## config.mk

```make
export PLATFORM = asap7
export DESIGN_NAME = mem_access_unit
export DESIGN_NICKNAME = d
export VERILOG_FILES = /design/src/rtl/mem_access_unit.sv
export SDC_FILE = /design/constraint.sdc
export NUM_CORES = 1
export LEC_CHECK = 0
export ABC_AREA = 1
export BUFFER_PORTS_ARGS = -buffer_cell BUFx2_ASAP7_75t_R
export CAP_MARGIN = 10
export CORE_MARGIN = 1
export CORE_UTILIZATION = 50
export CORNER = WC
export DETAILED_ROUTE_END_ITERATION = 16
export PLACE_DENSITY = 0.76
export SYNTH_ARGS = -nofsm -noshare
export SYNTH_HDL_FRONTEND = slang
export SYNTH_SLANG_ARGS = --single-unit
```

## constraint.sdc

```tcl
# times in ps, capacitances in fF
create_clock -name clk -period 1650 [get_ports clk]
set_input_delay 165 -clock clk [delete_from_list [all_inputs] [get_ports clk]]
set_output_delay 165 -clock clk [all_outputs]
set_load 1 [all_outputs]
```

## src/rtl/mem_access_unit.sv

```systemverilog
// mem_access_unit: memory-stage load/store responder for the RISC-V core.
// Ports: req* from execute (valid/ready), mem* single-outstanding byte-lane
// data bus, rsp* one-cycle writeback pulse (data, regwrite, fault).
// Optional MEM_TIMEOUT_EN: abort a bus cycle after TimeoutCycles stalls.
module mem_access_unit #(
  parameter int DataWidth     = 32,
  parameter int AddrWidth     = 32,
  parameter int TimeoutCycles = 16
) (
  input  logic                 clk,
  input  logic                 reset,
  input  logic                 reqValid,
  output logic                 reqReady,
  input  logic                 reqStore,
  input  logic [2:0]           reqFunc3,
  input  logic [AddrWidth-1:0] reqAddr,
  input  logic [DataWidth-1:0] reqData,
  output logic                 memValid,
  input  logic                 memReady,
  output logic                 memWriteEnable,
  output logic [3:0]           memByteEnable,
  output logic [AddrWidth-1:0] memAddr,
  output logic [DataWidth-1:0] memWriteData,
  input  logic [DataWidth-1:0] memReadData,
  output logic                 rspValid,
  output logic                 rspRegWrite,
  output logic [DataWidth-1:0] rspData,
  output logic                 rspFault
);

  typedef enum logic [1:0] {
    IDLE,
    BUS,
    RESP
  } state_t;

  state_t state;

  logic [2:0] lat_func3;
  logic [1:0] lat_off;
  logic       lat_store;

  logic                 legal;
  logic                 aligned;
  logic [3:0]           be;
  logic [DataWidth-1:0] wdata;
  logic [DataWidth-1:0] load_val;
  logic [7:0]           rd_byte;
  logic [15:0]          rd_half;

  assign reqReady = (state == IDLE);

  // request decode
  always_comb begin
    legal   = 1'b0;
    aligned = 1'b0;
    be      = 4'b0000;
    wdata   = reqData;
    if (reqStore) begin
      legal = (reqFunc3 == 3'd0) ||
              (reqFunc3 == 3'd1) ||
              (reqFunc3 == 3'd2);
    end else begin
      legal = (reqFunc3 == 3'd0) ||
              (reqFunc3 == 3'd1) ||
              (reqFunc3 == 3'd2) ||
              (reqFunc3 == 3'd4) ||
              (reqFunc3 == 3'd5);
    end
    unique case (1'b1)
      (reqFunc3[1:0] == 2'd0): begin
        aligned = 1'b1;
        be      = 4'b0001 << reqAddr[1:0];
        wdata   = {4{reqData[7:0]}};
      end
      (reqFunc3[1:0] == 2'd1): begin
        aligned = ~reqAddr[0];
        be      = 4'b0011 << {reqAddr[1], 1'b0};
        wdata   = {2{reqData[15:0]}};
      end
      default: begin
        aligned = (reqAddr[1:0] == 2'b00);
        be      = 4'b1111;
        wdata   = reqData;
      end
    endcase
  end

  // load lane extraction and extension
  always_comb begin
    rd_byte = memReadData[8*lat_off +: 8];
    rd_half = lat_off[1] ? memReadData[31:16]
                         : memReadData[15:0];
    unique case (lat_func3)
      3'd0:    load_val = {{24{rd_byte[7]}}, rd_byte};
      3'd1:    load_val = {{16{rd_half[15]}}, rd_half};
      3'd4:    load_val = {24'd0, rd_byte};
      3'd5:    load_val = {16'd0, rd_half};
      default: load_val = memReadData;
    endcase
  end

`ifdef MEM_TIMEOUT_EN
  localparam int CntW = $clog2(TimeoutCycles + 1);
  localparam logic [CntW-1:0] CntLast = CntW'(TimeoutCycles - 1);
  logic [CntW-1:0]      cnt;
  logic [AddrWidth-1:0] lat_addr;
`else
  logic timeout_unused;
  assign timeout_unused = (TimeoutCycles != 0);
`endif

  always_ff @(posedge clk or posedge reset) begin
    if (reset) begin
      state          <= IDLE;
      lat_func3      <= 3'd0;
      lat_off        <= 2'd0;
      lat_store      <= 1'b0;
      memValid       <= 1'b0;
      memWriteEnable <= 1'b0;
      memByteEnable  <= 4'b0000;
      memAddr        <= '0;
      memWriteData   <= '0;
      rspValid       <= 1'b0;
      rspRegWrite    <= 1'b0;
      rspData        <= '0;
      rspFault       <= 1'b0;
`ifdef MEM_TIMEOUT_EN
      cnt            <= '0;
      lat_addr       <= '0;
`endif
    end else begin
      unique case (state)
        IDLE: begin
          if (reqValid) begin
            lat_func3 <= reqFunc3;
            lat_off   <= reqAddr[1:0];
            lat_store <= reqStore;
`ifdef MEM_TIMEOUT_EN
            lat_addr  <= reqAddr;
            cnt       <= '0;
`endif
            if (legal && aligned) begin
              state          <= BUS;
              memValid       <= 1'b1;
              memWriteEnable <= reqStore;
              memByteEnable  <= be;
              memAddr        <= {reqAddr[AddrWidth-1:2], 2'b00};
              memWriteData   <= reqStore ? wdata : '0;
            end else begin
              // faults skip the bus entirely
              state       <= RESP;
              rspValid    <= 1'b1;
              rspFault    <= 1'b1;
              rspRegWrite <= 1'b0;
              rspData     <= DataWidth'(reqAddr);
            end
          end
        end
        BUS: begin
          if (memReady) begin
            state          <= RESP;
            memValid       <= 1'b0;
            memWriteEnable <= 1'b0;
            memByteEnable  <= 4'b0000;
            memAddr        <= '0;
            memWriteData   <= '0;
            rspValid       <= 1'b1;
            rspFault       <= 1'b0;
            rspRegWrite    <= ~lat_store;
            rspData        <= lat_store ? '0 : load_val;
          end
`ifdef MEM_TIMEOUT_EN
          else if (cnt == CntLast) begin
            state          <= RESP;
            memValid       <= 1'b0;
            memWriteEnable <= 1'b0;
            memByteEnable  <= 4'b0000;
            memAddr        <= '0;
            memWriteData   <= '0;
            rspValid       <= 1'b1;
            rspFault       <= 1'b1;
            rspRegWrite    <= 1'b0;
            rspData        <= DataWidth'(lat_addr);
          end else begin
            cnt <= cnt + 1'b1;
          end
`endif
        end
        RESP: begin
          state       <= IDLE;
          rspValid    <= 1'b0;
          rspFault    <= 1'b0;
          rspRegWrite <= 1'b0;
          rspData     <= '0;
        end
        default: state <= IDLE;
      endcase
    end
  end

endmodule

```

# Yosys cells after proc, flatten, opt, wreduce, memory -nomap -nowiden
# Index checks and enable logic that the tools add are counted.
# W data, S select, Z words.
[word_totals] wordCells=91 ff_bits=113 in_bits=104
[classes] n_reduce_logical=16 n_eq_ne=14 shifts=3 n_mux=43 n_bitwise=2
[op_table] cell="$mux W32" n=10
[op_table] cell="$pmux W32 S2" n=3
[op_table] cell="$pmux W32 S4" n=1
[op_table] cell="$pmux W32 S3" n=1
[op_table] cell="$shiftx A32 B6 Y8" n=1
[op_table] cell="$mux W16" n=1
[op_table] cell="$pmux W4 S2" n=2
[op_table] cell="$eq A3 B3 Y1 const B" n=4
[op_table] cell="$mux W1" n=12
[op_table] cell="$mux W4" n=3
[op_table] cell="$pmux W1 S3" n=3
[op_table] cell="$reduce_and A4 Y1" n=2
[op_table] cell="$eq A3 B1 Y1 const B" n=2
[op_table] cell="$logic_not A2 Y1" n=3
[op_table] cell="$logic_not A3 Y1" n=2
[op_table] cell="$mux W2" n=3
[op_table] cell="$ne A2 B2 Y1 const B" n=3
[op_table] cell="$pmux W1 S2" n=3
[op_table] cell="$eq A2 B1 Y1 const B" n=2
[op_table] cell="$logic_or A1 B1 Y1" n=4
[op_table] cell="$pmux W2 S2" n=1
[op_table] cell="$reduce_and A2 Y1" n=2
[op_table] cell="$shl A1 B2 Y4 const A" n=1
[op_table] cell="$shl A2 B2 Y4 const A" n=1
[op_table] cell="other kinds (7)" n=8

# Longest topological paths before layout
# Gate-level depths: netlist (run 1).
[logic_depth] ltp_word=10 ltp_mapped=10 ltp_nobuf=8

# Worst setup path before layout (run 1)
# Ideal clock, no wire load.
[synth_path] path_type="input port to flip-flop" from="input port reqFunc3[1]" to="register memAddr[10]" setup_ps=38.5 slack_ps=1180.2 path_buffers=3 arrival_ps=431.4 required_ps=1611.5 cell_stages=8 cell_sequence="OAI21x1 -> NAND3x1 -> AND2x2 -> BUFx3 -> NOR2x2 -> BUFx6f -> BUFx6f -> OAI21x1"
[synth_via] elab_chain_len=9 word_cells_on_any_way=16 classes_between="eq/ne: 6; mux: 2; reduce/logical: 8"
[synth_lines] item="start, declared" line_no="15" text="input logic [2:0] reqFunc3,"
[synth_lines] item="$eq A3 B1 Y1 or $logic_not A3 Y1 (tied branches)"
[synth_lines] item="$logic_or A1 B1 Y1" line_no="60, 64"
[synth_lines] item="$logic_or A1 B1 Y1" line_no="61, 65"
[synth_lines] item="$logic_or A1 B1 Y1" line_no="66" text="(reqFunc3 == 3'd2) ||"
[synth_lines] item="$logic_or A1 B1 Y1" line_no="67" text="(reqFunc3 == 3'd4) ||"
[synth_lines] item="$mux W1" line_no="59" text="if (reqStore) begin"
[synth_lines] item="$logic_and A1 B1 Y1 *" line_no="143" text="if (legal && aligned) begin"
[synth_lines] item="$ne A2 B1 Y1 (no line) *"
[synth_lines] item="$reduce_and A4 Y1 (no line) *"
[synth_lines] item="end signal, assigned" line_no="148" text="memAddr <= {reqAddr[AddrWidth-1:2], 2'b00};"
[synth_lines] item="end, declared" line_no="22" text="output logic [AddrWidth-1:0] memAddr,"
# Mark *: on every way between the ends. The rest lies on a longest branch, timed or not.
# A chain may end at the register's enable or synchronous reset.

# Final worst setup path (run 1)
[layout_path] from="register state[1]" to="register memAddr[21]"
[layout_via] elab_chain_len=3 word_cells_on_any_way=8 classes_between="eq/ne: 4; mux: 1; reduce/logical: 3"
[layout_lines] item="start, declared" line_no="37" text="state_t state;"
[layout_lines] item="start signal, assigned" line_no="115" text="state <= IDLE;"
[layout_lines] item="start signal, assigned" line_no="144" text="state <= BUS;"
[layout_lines] item="start signal, assigned" line_no="152" text="state <= RESP;"
[layout_lines] item="$eq A2 B1 Y1 or $logic_not A2 Y1 (tied branches)" line_no="133" text="unique case (state)"
[layout_lines] item="$ne A2 B2 Y1 (no line) (tied with other cells)"
[layout_lines] item="$reduce_and A4 Y1 (no line)"
# Parallel ways exist; a longest one is shown, timed or not.

==> results of run 1 <==
## placed cells by master, fill, tap and decap left out, drive strengths merged, types with 12 or more instances in the layout
cell type  count
AOI21         31
NAND3         51
AOI22         12
AO21          17
TIEHI        111
AND3          15
OAI21        158
DFFASRHQN    111
BUF          228
AND2          50
NAND2        100
INV          153
OA21          18
NOR2          31
## through the flow
stage / power [µW] / area [µm²] / hold WS [ps] / std cells
4_1_cts: 368 / 129 / 81.5 / 1214
5_1_grt: 382 / 129 / 82.9 / 1214
2_1_floorplan: 293 / 113 / 79.1 / 927
6_report: 365 / 129 / 80.3 / 1214
3_5_place_dp: 337 / 128 / 82.0 / 1198
3_3_place_gp: 334 / 128 / 82.0 / 1198
## worst max-delay path, stage by stage, from the launching register on
cell and delay, ps:
DFFASRHQNx1 141, NAND2x2 53, NOR2x1 33, AOI21x1 22, BUFx3 101, NAND2x2 34, NOR2x2 106, BUFx5 153
BUFx3 144, NAND2x1 39, OAI21x1 19
## power breakdown
group | total [µW] | switching [µW] | leakage (µW) | internal [µW]
Combinational | 216 | 132 | 0.916 | 82.9
Sequential | 118 | 18.5 | 0.240 | 99.3
Clock | 31.8 | 21.8 | 0.0250 | 9.95
## layer usage
metal	GRT usage, %	part of all wire, %
M3	20.1	46
M5	3.50	5.0
M7	0	0
M4	3.74	12
M6	0	0
M2	24.1	37
## synthesized netlist by cell type
library cell,n,share of area [%]
INVx2,5,0.27
AND2x2,49,4.0
NOR2x2,1,0.13
DFFASRHQNx1,111,39
NAND2x1,97,7.8
OA21x2,18,1.7
AND3x1,15,1.2
AO21x1,17,1.4
OR3x1,9,0.73
OAI21x1,158,17
BUFx4f,1,0.11
BUFx2,34,2.3
BUFx6f,6,0.81
AOI21x1,31,3.3
OAI22x1,8,1.1
NAND2x2,3,0.40
TIELOx1,1,0.040
BUFx3,14,1.1
TIEHIx1,1,0.040
OR2x2,1,0.081
AND2x4,1,0.13
NOR2x1,30,2.4
NAND3x1,51,7.6
INVx1,142,5.7
AOI22x1,12,1.6
## flip-flops by register name, indices dropped and copies added (netlist names)
signal and flops:
lat_store 1, memValid 1, memAddr 30, rspFault 1
memWriteData 32, rspValid 1, lat_off 2, state 2
memWriteEnable 1, rspRegWrite 1, memByteEnable 4, rspData 32
lat_func3 3
## area by class of cell
cell class / instances / area [µm²]
multi-input cells: 501 / 54.8
repair buffers: 218 / 16.0
fillers: 1245 / 84.3
clock inverters: 6 / 0.554
well taps: 108 / 3.15
flip-flops and latches: 111 / 42.1
clock buffers: 10 / 0.991
tie cells: 113 / 4.94
inverters: 147 / 6.56
## path summary, 6_finish.rpt
check	to	slack [ps]	from	cells past startpoint
setup reg to reg	memAddr[21]	715	state[1]	10
max in group asynchronous	rspData[0]	1359	reset	3
hold / removal	memAddr[6]	80	memAddr[6]	1
min in group asynchronous	memAddr[28]	86	reset	2
hold reg to reg	memAddr[6]	80	memAddr[6]	1
setup / recovery	memAddr[21]	715	state[1]	10
## logic make-up after synthesis
group / Yosys count / synth area share, %
buffers and inverters: 202 / 10.4
flip-flops: 111 / 38.9
other: 2 / 0.0809
AND/OR/NAND/NOR: 257 / 24.5
AO/OA/AOI/OAI: 244 / 26.2
==> out/qor.yml, run 1 <==
floorplan:
  ios: 210
  core_area_um2: 213
  chipWidth_um: 16.7
  dieArea_um2: 279
  die_h_um: 16.7
  start_util_pct: 50.7
  rows: 54
sta:
  fmax_mhz: 1070
  rsz0062_at_grt: "no"
  slew_headroom_pct: 14.0
  worst_slack_ps: 715
  drv_slew: 0
  finalSetupTns_ps: 0
  skew_ps: 7.67
  setup_violations: 0
  finalCritPeriodShare_pct: 56.6
  worst_pin_slew_ps: 275
  finalHoldViolations: 0
  period_needed_ps: 935
cts:
  clock_path_buffers: 2
  htreeDepth: 3
  postCtsHoldBufs: 0
  cts.reportedPaths.clkPinSlew_ps: 48
  cts_buffers: 9
  cts_tree: "built"
  ctsResizeCount: 0
  cts-root-buf: "BUFx4"
  insertion_delay_ps: 99
  clock-sinks: 111
  cts_setup_buffers: 0
drt:
  routed_wl_um: 2390
  via_per_inst: 6.57
  drt_iter0_markers: 194
  m4_length_um: 284
  vias: 7976
  drc: 0
  postRouteAntennaNets: 0
  wl_per_cell_um: 1.96
  firstDrtPassIters: 4
  wl_m2_um: 871
  m3_length_um: 1110
hold_path:
  hold_path_class: "reg2reg"
logic_synthesis:
  ys_seq_area_share_pct: 38.9
  synth_cell_types: 25
  ys_ff_latch: 111
  avgSynthCellArea_um2: 0.133
  synth_cells: 816
  syn_area_um2: 108
  ys_warn_count: 1
worst_setup_path:
  critPathMaxFanout: 71
  crit_type: "reg2reg"
  start_kind: "register"
  required_ps: 1716
  cp.arrival_ps: 1001
  crit_path_end_kind: "register"
run_status:
  status: "complete, no violations"
global_routing:
  grt_pass1_wl_um: 3790
  grt_pass1_vias: 7409
  grtUsageTotal_pct: 10.5
  grt_max_degree: 72
  overflow: 0
power_and_ir_drop:
  pwr_density_cell_mw_per_mm2: 2830
  peakVddDrop_v: 0.00102
  cellLeakagePower_uw: 1.18
placed_design:
  globalplace.congestion: 0.562
  io_buffers: 207
  dp_slack_ps: 700
  dp_hpwl_um: 1860
final_layout:
  final_core_util_pct: 60.5
  syn2layout_area_growth_pct: 19.4
  n_antenna_cell: 0
  nNetsFinal: 1205
  drive_gt1_share_pct: 28.3
run:
  maxCapViolations: 0
Power figures use the tool's default switching activity.
==> run 2, diff against run 1 <==
==> constraint.sdc (replaced) <==
# times in ps, capacitances in fF
create_clock -name clk -period 960 [get_ports clk]
set_input_delay 96 -clock clk [delete_from_list [all_inputs] [get_ports clk]]
set_output_delay 96 -clock clk [all_outputs]
set_load 1 [all_outputs]
==> run 2 against run 1 <==
Compared with the run above: sequential cell count unchanged; sequential power rose by 74%; critical path depth shrank 2; non-clock buffer count increased by 1; critical endpoint is now memWriteData[24]; register-to-register slack worse by 430 ps; worst hold slack got worse by 62 ps; largest cell class unchanged; fmax rose by 38%; combinational power up 70%; sequential share of layout area down 0.055 points.
==> out/qor.yml, run 2 (same netlist as run 1, synthesis figures left out) <==
hold_path:
  hold_path_class: "in2async"
cts:
  htreeDepth: 3  # unchanged
  clock_path_buffers: 2  # unchanged
  cts_buffers: 9  # unchanged
  clock-sinks: 111  # unchanged
  cts-root-buf: "BUFx4"
  cts_setup_buffers: 0  # unchanged
  cts_tree: "built"
  ctsResizeCount: 0  # unchanged
  insertion_delay_ps: 100  # about the same
  postCtsHoldBufs: 0  # unchanged
  cts.reportedPaths.clkPinSlew_ps: 47  # about the same
run:
  maxCapViolations: 0  # unchanged
worst_setup_path:
  path_cells: "NAND2x2 > NOR2x1 > AOI21x1 > NAND2x2 > NOR2x2 > BUFx5 > NAND2x1 > OAI21x1"
  cpPeakStageDelay_ps: 142  # -11 ps
  path_buf_inv: 1  # -2
  critPathMaxFanout: 36  # -49%
  crit_path_frequent_cell: "NAND2x2"
  crit_path_end_kind: "register"
  start_kind: "register"
  rr_startpoint: "state[1]"
  critPathLaunch: "state[1]"
  slowest_stage: "DFFASRHQNx1"
  critPathTopFamily: "simple AND/OR/NAND/NOR gates"
  required_ps: 1026  # -690 ps
  cp.arrival_ps: 744  # -257 ps
  crit_type: "reg2reg"
global_routing:
  overflow: 0  # unchanged
  grtUsageTotal_pct: 10.6  # +0.12 points
  grt_pass1_wl_um: 3800  # about the same
  grt_pass1_vias: 7463  # +0.73%
  grt_max_degree: 77  # +6.9%
floorplan:
  dieArea_um2: 279  # unchanged
  start_util_pct: 50.7  # unchanged
  chipWidth_um: 16.7  # unchanged
  die_h_um: 16.7  # unchanged
  rows: 54  # unchanged
  ios: 210  # unchanged
  core_area_um2: 213  # unchanged
power_and_ir_drop:
  pwr_density_cell_mw_per_mm2: 4850  # +71%
  combPwrFrac_pct: 58.7  # -0.3 points
  cellLeakagePower_uw: 1.19  # +0.47%
  peakVddDrop_v: 0.00252  # +150%
  power.internal_uw: 332  # +73%
  switching_share_pct: 46.8  # -0.29 points
  power.total_uw: 627  # +72%
  p_clk_share_pct: 8.7  # about the same
  p_switching_uw: 293  # +71%
  power_frac_seq_pct: 32.6  # +0.3 points
final_layout:
  final_common_cell: "BUFx2"
  final_core_util_pct: 60.6  # +0.10 points
  syn2layout_area_growth_pct: 19.6
  nNetsFinal: 1206  # +0.083%
  top_regs: "memWriteData: 32 flops, rspData: 32 flops, memAddr: 30 flops"
  n_antenna_cell: 0  # unchanged
  drive_gt1_share_pct: 28.4  # +0.065 points
  final_cell_mix: "218 x BUFx2, 158 x OAI21x1, 141 x INVx1"
sta:
  worst_slack_ps: 282  # -433 ps
  fmax_mhz: 1480  # +38%
  period_needed_ps: 678  # -257 ps
  rsz0062_at_grt: "no"
  holdWs_ps: 17.8  # -62.4 ps
  finalHoldViolations: 0  # unchanged
  finalSetupTns_ps: 0  # unchanged
  finalCritPeriodShare_pct: 70.6  # +14 points
  drv_slew: 0  # unchanged
  skew_ps: 7.82  # +0.151 ps
  slew_headroom_pct: 13.1  # -0.93 points
  worst_pin_slew_ps: 278  # +2.96 ps
  setup_violations: 0  # unchanged
placed_design:
  io_buffers: 207  # unchanged
  dp_slack_ps: 275  # -425 ps
  dp_hpwl_um: 1890  # +1.8%
  globalplace.congestion: 0.575  # +2.3%
drt:
  drc: 0  # unchanged
  via_per_inst: 6.57  # about the same
  vias: 7986  # +0.13%
  routed_wl_um: 2420  # +1.6%
  drt_iter0_markers: 126  # -35%
  firstDrtPassIters: 4  # unchanged
  wl_per_cell_um: 2.00  # +1.6%
  postRouteAntennaNets: 0  # unchanged
run_status:
  status: "complete, no violations"
[run 2: worst register-to-register path: cells and delay by family (launching register included)]
kind	cells	stage delay, ps
AND/OR/NAND/NOR	5	303
flip-flops	1	142
buffers and inverters	1	126
AO/OA/AOI/OAI	2	73
[run 2: final cells by class]
class                   instances  area [µm²]
inverters                     147        6.56
fillers                      1201        84.1
multi-input cells             501        54.8
tie cells                     113        4.94
flip-flops and latches        111        42.1
clock buffers                  14        1.39
well taps                     108        3.15
repair buffers                219        16.2
clock inverters                 2       0.190
[run 2: worst paths after layout]
check | endpoint | slack (ps) | cells past startpoint
max in group asynchronous | memAddr[5] | 723 | 3
worst min-delay path | memAddr[28] | 18 | 2
worst min register to register | memAddr[25] | 81 | 1
worst max register to register | memWriteData[24] | 282 | 8
min in group clk | rspData[2] | 21 | 3
worst max-delay path | memWriteData[24] | 282 | 8
[run 2: per-layer routing]
metal	GRT usage (%)	up-vias	wire, µm	part of all wire [%]
M6	0	0	0	0
M3	20.1	548	1130	47
M2	24.4	4276	877	36
M4	3.56	117	285	12
M1	-	3045	-	-
M7	0	-	0	0
M5	4.08	0	131	5.4
[run 2: per-stage QoR]
| stage | cell area (µm²) | instances |
|---|---|---|
| after floorplan | 113 | 927 |
| after global placement | 128 | 1199 |
| after detailed placement | 128 | 1199 |
| after CTS | 129 | 1215 |
| after global routing | 129 | 1215 |
| final | 129 | 1215 |
[run 2: power by group through the flow]
stage / logic [µW] / registers, µW / clock network [µW]
3_3_place_gp: 366 / 207 / 0
3_5_place_dp: 370 / 208 / 0
2_1_floorplan: 301 / 202 / 0
6_report: 368 / 205 / 54.6
5_1_grt: 389 / 208 / 59.0
4_1_cts: 371 / 205 / 55.9
==> run 3, diff against run 2 <==
==> constraint.sdc (replaced) <==
# times in ps, capacitances in fF
create_clock -name clk -period 670 [get_ports clk]
set_input_delay 67 -clock clk [delete_from_list [all_inputs] [get_ports clk]]
set_output_delay 67 -clock clk [all_outputs]
set_load 1 [all_outputs]
==> run 3 against run 2 <==
Compared with the run above: non-clock buffer count grew 31; via count grew 3.9%; fmax grew 18%; wire length grew 3.5%; power grew 45%; final area grew 1.9%; die area is the same; critical endpoint is now rspData[15].
==> out/qor.yml, run 3 (same netlist as run 1, synthesis figures left out) <==
final_layout:
  n_fill_cell: 1167  # -2.8%
  n_antenna_cell: 0  # unchanged
  drive_gt1_share_pct: 30.3  # +2.0 points
  syn2layout_area_growth_pct: 21.8
  final_cell_mix: "241 x BUFx2, 158 x OAI21x1, 141 x INVx1"
  final_common_cell: "BUFx2"
  top_regs: "memWriteData: 32 flops, rspData: 32 flops, memAddr: 30 flops"
  nNetsFinal: 1237  # +2.6%
  final_core_util_pct: 61.7  # +1.1 points
placed_design:
  io_buffers: 207  # unchanged
  dp_hpwl_um: 1910  # +0.88%
  globalplace.congestion: 0.569  # -1.1%
sta:
  fmax_mhz: 1740  # +18%
  holdWs_ps: 6.36  # -11.5 ps
  rsz0062_at_grt: "no"
  worst_pin_slew_ps: 282  # +3.67 ps
  period_needed_ps: 575  # -102 ps
  finalCritPeriodShare_pct: 85.8  # +15 points
  setup_violations: 0  # unchanged
  slew_headroom_pct: 12.0  # -1.1 points
  finalHoldViolations: 0  # unchanged
  drv_slew: 0  # unchanged
  finalSetupTns_ps: 0  # unchanged
  skew_ps: 8.43  # +0.602 ps
cts:
  cts-root-buf: "BUFx4"
  cts_tree: "built"
  insertion_delay_ps: 102  # +2 ps
  htreeDepth: 3  # unchanged
  ctsResizeCount: 0  # unchanged
  cts.reportedPaths.clkPinSlew_ps: 49  # +2 ps
  clock_path_buffers: 2  # unchanged
  cts_buffers: 9  # unchanged
  clock-sinks: 111  # unchanged
drt:
  wl_per_cell_um: 2.01  # +0.97%
  vias: 8296  # +3.9%
  via_per_inst: 6.66  # +1.3%
  routed_wl_um: 2510  # +3.5%
  drt_iter0_markers: 150  # +19%
  postRouteAntennaNets: 0  # unchanged
  firstDrtPassIters: 4  # unchanged
  drc: 0  # unchanged
power_and_ir_drop:
  peakVddDrop_v: 0.00310  # +23%
  cellLeakagePower_uw: 1.22  # +3.0%
  pwr_density_cell_mw_per_mm2: 6920  # +43%
  power.total_uw: 911  # +45%
global_routing:
  overflow: 0  # unchanged
  grt_pass1_vias: 7707  # +3.3%
  grt_pass1_wl_um: 3940  # +3.7%
  grt_max_degree: 64  # -17%
  grtUsageTotal_pct: 11.0  # +0.39 points
floorplan:
  start_util_pct: 50.7  # unchanged
  die_h_um: 16.7  # unchanged
  dieArea_um2: 279  # unchanged
  chipWidth_um: 16.7  # unchanged
  ios: 210  # unchanged
  core_area_um2: 213  # unchanged
  rows: 54  # unchanged
worst_setup_path:
  path_cells: "INVx2 > NAND2x2 > BUFx3 > INVx1 > AND3x1 > BUFx3 > OAI21x1 > NAND3x1"
  path_buf_inv: 4  # +3
  crit_path_frequent_cell: "BUFx3"
  ff2ff_setup_slack_ps: 95  # -188 ps
  slowest_stage: "DFFASRHQNx1"
  cpPeakStageDelay_ps: 118  # -24 ps
  crit_path_end_kind: "register"
  critPathTopFamily: "buffers and inverters"
  cp.arrival_ps: 645  # -99 ps
  start_kind: "register"
  critPathMaxFanout: 48  # +33%
  crit_type: "reg2reg"
  required_ps: 740  # -286 ps
run_status:
  status: "complete, no violations"
run:
  maxCapViolations: 0  # unchanged
hold_path:
  hold_path_class: "in2reg"
[run 3: cell types whose count changed in the layout (fill, tap and decap cells not counted), sizes merged]
cell / delta
INV: +4
BUF: +27
[run 3: worst paths after layout]
kind,from,endpoint,cells past startpoint
setup / recovery,state[0],rspData[15],8
hold / removal,reqAddr[29],rspData[29],3
setup reg to reg,state[0],rspData[15],8
hold reg to reg,memAddr[8],memAddr[8],1
max in group asynchronous,reset,memWriteData[19],3
min in group asynchronous,reset,memAddr[28],2
[run 3: power by group]
| part | switching [µW] | internal [µW] | total, µW | leakage (µW) |
|---|---|---|---|---|
| sequential | 48.3 | 245 | 293 | 0.240 |
| clock | 53.9 | 27.9 | 81.8 | 0.0276 |
| combinational | 328 | 207 | 536 | 0.954 |
[run 3: metrics by stage]
stage,area [µm²],setup slack [ps],std cells
4_1_cts,131,98.2,1239
2_1_floorplan,113,79.6,927
6_report,132,94.9,1246
5_1_grt,132,69.6,1246
3_3_place_gp,128,114,1204
3_5_place_dp,128,105,1204
[run 3: timing repair]
action | in CTS | in global routing
hold endpoints to repair | 19 | 7
setup buffers | 0 | 0
hold buffers | 19 | 7
[run 3: worst register-to-register path, stage delays in order, from the launching register on]
cell         delay, ps
DFFASRHQNx1        118
INVx2               31
NAND2x2             18
BUFx3               81
INVx1               59
AND3x1              49
BUFx3               90
OAI21x1             64
NAND3x1             36
[run 3: layout make-up]
class | instances | area [µm²] | share of cell area [%]
clock buffers | 10 | 1.12 | 0.853
clock inverters | 6 | 0.525 | 0.399
inverters | 147 | 6.56 | 4.98
multi-input cells | 501 | 54.8 | 41.6
flip-flops and latches | 111 | 42.1 | 32.0
well taps | 108 | 3.15 | 2.39
tie cells | 113 | 4.94 | 3.75
repair buffers | 250 | 18.5 | 14.1
[run 3: routing by layer]
metal	routed length, µm	track usage (%)	vias up
M1	-	-	3107
M2	895	24.8	4485
M3	1210	21.5	569
M4	288	3.70	131
M6	0	0	0
M7	0	0	-
M5	118	3.88	4
